$ cat src/rtl/ped_pkg.sv
// Shared junction definitions: pedestrian FSM states, lamp codes and default timing.
// Pure declarations; no logic, no latency.
package ped_pkg;

    typedef enum logic [1:0] {
        ST_IDLE = 2'd0,
        ST_REQ  = 2'd1,
        ST_WALK = 2'd2
    } ped_state_e;

    typedef enum logic [2:0] {
        LAMP_GRN = 3'b001,
        LAMP_YEL = 3'b010,
        LAMP_RED = 3'b100
    } lamp_e;

    // 50 MHz system clock: 10 ms debounce, 1 s wait tick, 60 s patience.
    localparam int N_CH_DEF         = 4;
    localparam int DEBOUNCE_CYC_DEF = 500000;
    localparam int TICK_DIV_DEF     = 50000000;
    localparam int WAIT_W_DEF       = 8;
    localparam int MAX_WAIT_S_DEF   = 60;

    function automatic int cnt_width(input int max_count);
        return (max_count > 1) ? $clog2(max_count) : 1;
    endfunction

endpackage

$ cat src/rtl/ped_debounce.sv
// One push-button: 2-flop synchroniser, debounce counter, one-cycle pulse on debounced rise.
// Pulse appears DEBOUNCE_CYC+2 edges after the first sampling edge; no backpressure.
module ped_debounce
    import ped_pkg::*;
#(
    parameter int DEBOUNCE_CYC = DEBOUNCE_CYC_DEF
) (
    input  logic clk,
    input  logic rst_n,
    input  logic btn_i,
    output logic press_o
);

    localparam int CNT_W = cnt_width(DEBOUNCE_CYC);
    localparam logic [CNT_W-1:0] CNT_LAST = CNT_W'(DEBOUNCE_CYC - 1);

    logic [1:0]       sync_q;
    logic [CNT_W-1:0] cnt_q, cnt_d;
    logic             stable_q, stable_d;
    logic             stable_dly_q;

    always_comb begin
        cnt_d    = cnt_q;
        stable_d = stable_q;
        if (sync_q[1] == stable_q) begin
            cnt_d = '0;
        end else if (cnt_q == CNT_LAST) begin
            cnt_d    = '0;
            stable_d = sync_q[1];
        end else begin
            cnt_d = cnt_q + 1'b1;
        end
    end

    always_ff @(posedge clk or negedge rst_n) begin
        if (!rst_n) begin
            sync_q       <= '0;
            cnt_q        <= '0;
            stable_q     <= 1'b0;
            stable_dly_q <= 1'b0;
        end else begin
            sync_q       <= {sync_q[0], btn_i};
            cnt_q        <= cnt_d;
            stable_q     <= stable_d;
            stable_dly_q <= stable_q;
        end
    end

    assign press_o = stable_q & ~stable_dly_q;

endmodule

$ cat src/rtl/ped_request_unit.sv
// Pedestrian push-button front end: debounced press latched as a level request until walk grant.
// Request visible DEBOUNCE_CYC+3 edges after button sampled; drops 1 edge after walk; no backpressure.
module ped_request_unit
    import ped_pkg::*;
#(
    parameter int N_CH         = N_CH_DEF,
    parameter int DEBOUNCE_CYC = DEBOUNCE_CYC_DEF,
    parameter int TICK_DIV     = TICK_DIV_DEF,
    parameter int WAIT_W       = WAIT_W_DEF,
    parameter int MAX_WAIT_S   = MAX_WAIT_S_DEF
) (
    input  logic            clk,
    input  logic            rst_n,
    input  logic [N_CH-1:0] btn,
    input  logic [N_CH-1:0] walk,
    output logic [N_CH-1:0] p_e,
    output logic [N_CH-1:0] pending,
    output logic [N_CH-1:0] overdue
);

    localparam int PRESC_W = cnt_width(TICK_DIV);
    localparam logic [PRESC_W-1:0] PRESC_LAST = PRESC_W'(TICK_DIV - 1);

    logic [PRESC_W-1:0] presc_q, presc_d;
    logic               tick;
    logic               blink_q, blink_d;
    logic [N_CH-1:0]    press;

    assign tick    = (presc_q == PRESC_LAST);
    assign presc_d = tick ? '0 : presc_q + 1'b1;
    assign blink_d = blink_q ^ tick;

    always_ff @(posedge clk or negedge rst_n) begin
        if (!rst_n) begin
            presc_q <= '0;
            blink_q <= 1'b0;
        end else begin
            presc_q <= presc_d;
            blink_q <= blink_d;
        end
    end

    for (genvar i = 0; i < N_CH; i++) begin : g_ch
        ped_state_e        state_q, state_d;
        logic [WAIT_W-1:0] wait_q, wait_d;
        logic              p_e_q, pending_q, overdue_q;
        logic              in_req_d, overdue_d, pending_d;

        ped_debounce #(
            .DEBOUNCE_CYC (DEBOUNCE_CYC)
        ) u_debounce (
            .clk     (clk),
            .rst_n   (rst_n),
            .btn_i   (btn[i]),
            .press_o (press[i])
        );

        // Walk has priority over a coincident press: the pedestrian is served already.
        always_comb begin
            state_d = state_q;
            wait_d  = wait_q;
            case (state_q)
                ST_IDLE: begin
                    if (walk[i]) begin
                        state_d = ST_WALK;
                    end else if (press[i]) begin
                        state_d = ST_REQ;
                        wait_d  = '0;
                    end
                end
                ST_REQ: begin
                    if (walk[i]) begin
                        state_d = ST_WALK;
                    end else if (tick && (wait_q != {WAIT_W{1'b1}})) begin
                        wait_d = wait_q + 1'b1;
                    end
                end
                ST_WALK: begin
                    if (!walk[i]) begin
                        state_d = ST_IDLE;
                    end
                end
                default: state_d = ST_IDLE;
            endcase
        end

        assign in_req_d  = (state_d == ST_REQ);
        assign overdue_d = in_req_d && (32'(wait_d) >= MAX_WAIT_S);
        assign pending_d = in_req_d && (overdue_d ? blink_d : 1'b1);

        always_ff @(posedge clk or negedge rst_n) begin
            if (!rst_n) begin
                state_q   <= ST_IDLE;
                wait_q    <= '0;
                p_e_q     <= 1'b0;
                pending_q <= 1'b0;
                overdue_q <= 1'b0;
            end else begin
                state_q   <= state_d;
                wait_q    <= wait_d;
                p_e_q     <= in_req_d;
                pending_q <= pending_d;
                overdue_q <= overdue_d;
            end
        end

        assign p_e[i]     = p_e_q;
        assign pending[i] = pending_q;
        assign overdue[i] = overdue_q;
    end

endmodule

$ cat config.mk
export PLATFORM = asap7
export DESIGN_NAME = ped_request_unit
export DESIGN_NICKNAME = d
export VERILOG_FILES = /design/src/rtl/ped_pkg.sv /design/src/rtl/ped_debounce.sv /design/src/rtl/ped_request_unit.sv
export SDC_FILE = /design/constraint.sdc
export NUM_CORES = 1
export LEC_CHECK = 0
export ABC_AREA = 1
export BUFFER_PORTS_ARGS = -buffer_cell BUFx4_ASAP7_75t_R
export CORE_ASPECT_RATIO = 0.6
export CORE_MARGIN = 2
export CORE_UTILIZATION = 40
export CORNER = TC
export CTS_CLUSTER_DIAMETER = 25
export DETAILED_ROUTE_END_ITERATION = 8
export MAX_ROUTING_LAYER = M5
export PLACE_DENSITY = 0.61
export SLEW_MARGIN = 20
export SYNTH_ARGS = -nofsm -noshare
export SYNTH_HDL_FRONTEND = slang
export SYNTH_SLANG_ARGS = --single-unit
export TNS_END_PERCENT = 1
$ cat constraint.sdc
# times in ps, capacitances in fF
create_clock -name clk -period 640 [get_ports clk]
set_input_delay 128 -clock clk [delete_from_list [all_inputs] [get_ports clk]]
set_output_delay 128 -clock clk [all_outputs]
set_load 2 [all_outputs]
==> impl_results.md, run 1 <==
* Outcome: finished, final reports clean
* R2r endpoint: g_ch[1].overdue_q$_DFF_PN0_
* Core Region at 320 µm²
* Final number of hold-violating endpoints at 0
* P&R area growth vs syn at 14.7%
* Critical Path RT at 698 ps
* CTS tree: done
* DIE AREA at 491 µm²
* Largest fanout on the critical path at 15
* Post-cts sizing count at 0
* Die Span Y at 18.0 µm
* Ant. Diodes at 0
* Simple-Gate Fraction of Synth Area at 0.301
* Synth cell count leaders: INVx1, DFFASRHQNx1, NOR2x1, NAND2x1, AND3x1
* Complex-gate fraction of the synthesized area at 0.122
* Hold Crit Class: reg -> reg
* Post-Route Utilization at 0.467
* Largest stage delay, worst path at 73 ps
* GRT Util Overall at 0.0699
* Rel. slew slack at 0.557
* Setup-failing EPs final at 0
* Post-CTS Setup Repair Bufs at 0
* XOR/XNOR share of the synthesized area at 0.0209
* Sequential share of the synthesized area at 0.486
* Site Rows at 51
* Worst setup SP type: register
* Post-route ant nets at 0
* Finished Cell Area at 149 µm²
* Ranking of synthesized cells by area: DFFASRHQNx1, NOR2x1, INVx1, NAND2x1, AND3x1
* Post-route clock period utilization at 0.657
* Root Driver: BUFx8
* Slew Limit Fails at 0
* Total CTS buffers at 17
* Reg2Reg Launch Point: presc_q[0]$_DFF_PN0_
* Post-synthesis cell type count at 34
* Finished Layout Cells at 1229
* #FFs+latches synth at 167
* R2R depth at 12
* Largest family of logic cells by synthesized area: simple AND/OR/NAND/NOR gates
* Vias per cell at 6.42
* Synth warnings at 1
* FMAX at 2380 MHz
* Total placed cells including tap cells at 1195
* Nets at 1124
* Asr flop ratio synth at 1.00
* Pre-antenna DRT Iters at 2
* DR WL/cell at 1.68 µm
* DR WL M4 at 117 µm
* H-tree Lvls at 4
* Die Width at 27.3 µm
* End point of the critical path: g_ch[1].overdue_q$_DFF_PN0_
* # fillers at 1612
* Share of the synthesized area in the top cell type at 0.486
* Leak at 109 nW
* Sink Count at 167
* Layout Skew at 8.34 ps
* Synthesized instance count at 920
* Critical path type: reg -> reg
* Crit path time final at 420 ps
* Nature of the critical path endpoint: register
* Worst path arrival time at 479 ps
* Vias at 7887
* Average size of a mapped cell at 0.142 µm²
* Initial drt markers at 130
* Post-synthesis adder-cell area fraction at 0
* IO Port Bufs at 21
* CTS max path bufs at 2
* DRC viols at 0
* Fraction of layout cells with a size suffix above 1 at 0.175
* First-pass GRT wire length at 3450 µm
* Setup_tns at 0 ps
* Unrepaired setup endpoints after global routing: false
* CP cell instances: NOR2x2 -> NAND2x2 -> NOR2x2 -> NAND2x2 -> NOR2x2 -> NAND2x2 -> NOR2x1 -> NAND2x1 -> NAND2x1 -> OR2x2 -> OAI21x1 -> AND2x4
* Reg clk slew, reported paths at 15 ps
* Detailed Route WL at 2060 µm
* R2r setup slk at 220 ps
* Largest net degree at the start of global routing at 103
* Gpl congestion at 0.608
* Most frequent cell after synthesis: INVx1
* Dpl cell area at 142 µm²
* Vias in the first global route at 6986
* Remaining Overflow, GRT at 0
* Worst-skew pair later-pin latency at 81 ps
* DR WL M3 at 861 µm
* Io pins at 22
* Synth area leader: DFFASRHQNx1
* Worst-Margin Slew at 142 ps
* Max cap viols at 0
* Starting Density at 0.407
* Slowest CP cell: DFFASRHQNx1
* Wire length on M2 at 1040 µm
* Synthesized area at 130 µm²
* Synth Flop Type: DFFASRHQNx1
* PD cells at 3750 nW/µm²
* Dpl hpwl at 1550 µm
* CP startpoint: presc_q[0]$_DFF_PN0_
* Cts hold-fix bufs at 0
* VDD IR max at 1.55 mV
[layout make-up]
class / instances / area, µm² / area share
inverter: 179 / 7.89 / 0.0528
multi-input combinational: 558 / 57.9 / 0.387
clock inverter: 10 / 0.846 / 0.00566
clock buffer: 22 / 6.01 / 0.0402
timing repair buffer: 24 / 3.18 / 0.0213
sequential: 167 / 63.3 / 0.424
tap: 102 / 2.97 / 0.0199
tie: 167 / 7.30 / 0.0489
[worst max-delay path: cells and delay by family, from the launching register on]
family	cells	cell delay, ps
AND/OR/NAND/NOR	11	297
flip-flops	1	73
AO/OA/AOI/OAI	1	19
[cells by family after synthesis]
| family | Yosys count |
|---|---|
| AND/OR/NAND/NOR | 390 |
| buffers and inverters | 194 |
| flip-flops | 167 |
| AO/OA/AOI/OAI | 151 |
| XOR/XNOR | 17 |
| other | 1 |
[placed cells by master (no fill, tap or decap), drive strengths merged]
cell type  instances
NAND3             24
BUF               46
NAND2             82
AND5               8
INV              189
XNOR2              1
AND4               8
XOR2              16
OR4                5
AOI21             39
OR5                1
OR2               10
NOR2             110
OR3               22
OA21              50
DFFASRHQN        167
AO22               1
TIEHI            167
AND3              68
OAI22              1
OAI21             23
AOI211             1
AO21              36
NOR3              17
AND2              35
[through the flow]
| step | power [mW] | hold slack (ps) | worst slack (ps) |
|---|---|---|---|
| global placement | 0.228 | 46.8 | 242 |
| finish | 0.561 | 38.9 | 220 |
| floorplan | 0.218 | 46.6 | 285 |
| detailed placement | 0.228 | 47.3 | 231 |
| global route | 0.579 | 33.1 | 202 |
| CTS | 0.565 | 41.5 | 224 |
[metal layers]
| metal | track usage | vias to the layer above | part of all wire |
|---|---|---|---|
| M2 | 0.148 | 4489 | 0.50 |
| M7 | - | - | 0 |
| M4 | 0.0176 | 36 | 0.057 |
| M5 | 0.0154 | 0 | 0.023 |
| M6 | - | 0 | 0 |
| M1 | - | 3134 | - |
| M3 | 0.0854 | 228 | 0.42 |
[state kept, by name (all words and copies together) (netlist names)]
name	cells
g_ch.state_q	5
g_ch.u_debounce.stable_dly_q	4
g_ch.overdue_q	4
g_ch.u_debounce.cnt_q	76
g_ch.pending_q	4
presc_q	26
g_ch.u_debounce.stable_q	4
g_ch.u_debounce.sync_q	8
blink_q	1
g_ch.p_e_q	3
g_ch.wait_q	32
[power breakdown]
part           total (mW)  switching (mW)  internal (mW)
Combinational      0.0282          0.0202        0.00793
Clock               0.335           0.132          0.203
Sequential          0.197         0.00229          0.195
Total               0.561           0.155          0.406
[worst min path at each step]
stage,end,slack (ps),startpoint,cells after the start
detailed placement,g_ch[2].u_debounce.sync_q[1]$_DFF_PN0_,47,g_ch[2].u_debounce.sync_q[0]$_DFF_PN0_,1
finish,g_ch[3].u_debounce.sync_q[1]$_DFF_PN0_,39,g_ch[3].u_debounce.sync_q[0]$_DFF_PN0_,1
CTS,g_ch[3].u_debounce.sync_q[1]$_DFF_PN0_,41,g_ch[3].u_debounce.sync_q[0]$_DFF_PN0_,1
global route,g_ch[2].u_debounce.cnt_q[13]$_DFF_PN0_,33,rst_n,1
global placement,g_ch[2].u_debounce.sync_q[1]$_DFF_PN0_,47,g_ch[2].u_debounce.sync_q[0]$_DFF_PN0_,1
floorplan,g_ch[0].u_debounce.sync_q[1]$_DFF_PN0_,47,g_ch[0].u_debounce.sync_q[0]$_DFF_PN0_,1
Note: power is estimated with default switching activity, not from simulation.
==> inputs of run 2 (changes only) <==
- ABC_AREA: 1 -> 0
- clock period: 640 -> 433 ps (I/O delays scaled with it)
==> impl_results.md, run 2 <==
* DRC viols at 0
* Initial drt markers at 161
* Synth warnings at 1
* VDD IR max at 2.94 mV
* Max cap viols at 0
* Average size of a mapped cell at 0.155 µm²
* R2r setup slk at 18 ps
* Synthesized instance count at 763
* Dpl hpwl at 1390 µm
* Synth cell count leaders: DFFASRHQNx1, INVx1, AND3x1, NAND2x1, OR3x1
* Remaining Overflow, GRT at 0
* Most frequent cell after synthesis: DFFASRHQNx1
* Wire length on M2 at 948 µm
* Post-route clock period utilization at 0.960
* Final number of hold-violating endpoints at 0
* Worst hold stages at 1
* Post-route ant nets at 0
* R2r endpoint: g_ch[3].pending_q$_DFF_PN0_
* Ranking of synthesized cells by area: DFFASRHQNx1, AND3x1, NAND2x1, XOR2x2, OR3x1
* Worst setup SP type: register
* Reg with most FFs: g_ch.u_debounce.cnt_q
* R2R depth at 7
* Min-delay src: btn[3]
* Largest net degree at the start of global routing at 83
* FMAX at 2410 MHz
* Top Registers: g_ch.u_debounce.cnt_q: 76 flops, g_ch.wait_q: 32 flops, presc_q: 26 flops
* Synthesized area at 119 µm²
* First-pass GRT wire length at 3190 µm
* Outcome: finished, final reports clean
* Synth area leader: DFFASRHQNx1
* CTS tree: done
* Largest register FFs at 76
* Root Driver: BUFx8
* Unrepaired setup endpoints after global routing: false
* DIE AREA at 455 µm²
* Dpl cell area at 131 µm²
* Total power at 0.836 mW
* Gpl congestion at 0.580
* Vias at 7393
* Detailed Route WL at 1950 µm
* IO Port Bufs at 21
* Post-Route Utilization at 0.483
* Nets at 980
* Fraction of layout cells with a size suffix above 1 at 0.218
* Commonest cells after routing, fill and taps aside: DFFASRHQNx1, TIEHIx1, INVx1
* Slew Limit Fails at 0
* Leak at 103 nW
* Worst path arrival time at 485 ps
* P&R area growth vs syn at 16.9%
* Critical Path RT at 502 ps
* Nature of the critical path endpoint: register
* DR WL M3 at 822 µm
* Cts hold-fix bufs at 0
* Asr flop ratio synth at 1.00
* Post-cts sizing count at 0
* Worst-skew pair later-pin latency at 86 ps
* End of the worst hold path: g_ch[3].u_debounce.sync_q[0]$_DFF_PN0_
* Total placed cells including tap cells at 1047
* Ant. Diodes at 0
* Site Rows at 48
* Core Region at 287 µm²
* Synth Flop Type: DFFASRHQNx1
* Setup-failing EPs final at 0
* #FFs+latches synth at 167
* Finished Cell Area at 139 µm²
* Share of the synthesized area in the top cell type at 0.534
* Sink Count at 167
* Crit path time final at 415 ps
* Setup_tns at 0 ps
* Finished Layout Cells at 1078
* H-tree Lvls at 4
* Post-synthesis cell type count at 32
* Starting Density at 0.413
* Reg clk slew, reported paths at 13 ps
* CTS max path bufs at 2
* Post-CTS Setup Repair Bufs at 0
* Pre-antenna DRT Iters at 4
* PD cells at 6030 nW/µm²
* Vias per cell at 6.86
* GRT Util Overall at 0.0690
* Rel. slew slack at 0.465
* Die Span Y at 17.3 µm
* Io pins at 22
* Layout Skew at 13.2 ps
* Sequential share of the synthesized area at 0.534
* Critical path type: reg -> reg
* Worst-Margin Slew at 171 ps
* Hold Crit Class: in -> reg
* DR WL/cell at 1.81 µm
* Reg2Reg Launch Point: presc_q[21]$_DFF_PN0_
* Largest fanout on the critical path at 7
* Die Width at 26.2 µm
* DR WL M4 at 140 µm
* Total CTS buffers at 17
* Vias in the first global route at 6566
[run 2: cell families after synthesis]
group                     count (synthesis)  share of synthesized area
AOI/OAI and AO/OA                        89                     0.0857
xor gates and xnor gates                 42                     0.0572
buffers and inverters                   114                     0.0481
DFF                                     167                      0.534
and+or+nand+nor                         350                      0.275
other                                     1                   0.000369
[run 2: routing by layer]
layer,GRT usage,part of all wire,vias to the layer above
M1,-,-,2851
M2,0.142,0.49,4239
M3,0.0872,0.42,262
M4,0.0185,0.072,41
M5,0.0141,0.020,0
M6,-,0,0
M7,-,0,-
[run 2: metrics by stage]
step / hold WS [ps] / setup slack (ps)
2_1_floorplan: 46.6 / 8.00
3_3_place_gp: 46.9 / 28.2
3_5_place_dp: 47.1 / 24.0
4_1_cts: 7.92 / 17.5
5_1_grt: 3.65 / 6.30
6_report: 9.99 / 17.5
[run 2: critical path: stages (launching register included)]
cell         delay (ps)
DFFASRHQNx1          72
OR4x1                47
OR5x1                55
OR3x1                52
OR5x1                63
XNOR2x1              30
OR5x1                53
AO22x1               30
[run 2: area by class of cell]
type                            count  area (µm²)
Clock buffer                       23        6.31
Clock inverter                      8       0.948
Fill cell                        1444         148
Inverter                           91        3.98
Multi-Input combinational cell    481        49.6
Sequential cell                   167        63.3
Tap cell                           96        2.80
Tie cell                          167        7.30
Timing Repair Buffer               45        4.42
[run 2: how the worst max path moves through the flow]
stage,start,endpoint,slack [ps],cells after the start
after floorplan,g_ch[1].u_debounce.cnt_q[0]$_DFF_PN0_,g_ch[1].u_debounce.cnt_q[18]$_DFF_PN0_,8,7
final,presc_q[21]$_DFF_PN0_,g_ch[3].pending_q$_DFF_PN0_,18,7
after global placement,presc_q[21]$_DFF_PN0_,g_ch[3].overdue_q$_DFF_PN0_,28,7
after detailed placement,presc_q[21]$_DFF_PN0_,g_ch[3].overdue_q$_DFF_PN0_,24,7
after global routing,presc_q[21]$_DFF_PN0_,g_ch[3].pending_q$_DFF_PN0_,6,7
after CTS,presc_q[21]$_DFF_PN0_,g_ch[3].pending_q$_DFF_PN0_,17,7
[run 2: power breakdown]
part	leakage (nW)	total (mW)	switching (mW)	internal, mW
combinational	66.5	0.0388	0.0271	0.0116
sequential	25.3	0.287	0.00537	0.282
clock	10.7	0.510	0.196	0.314
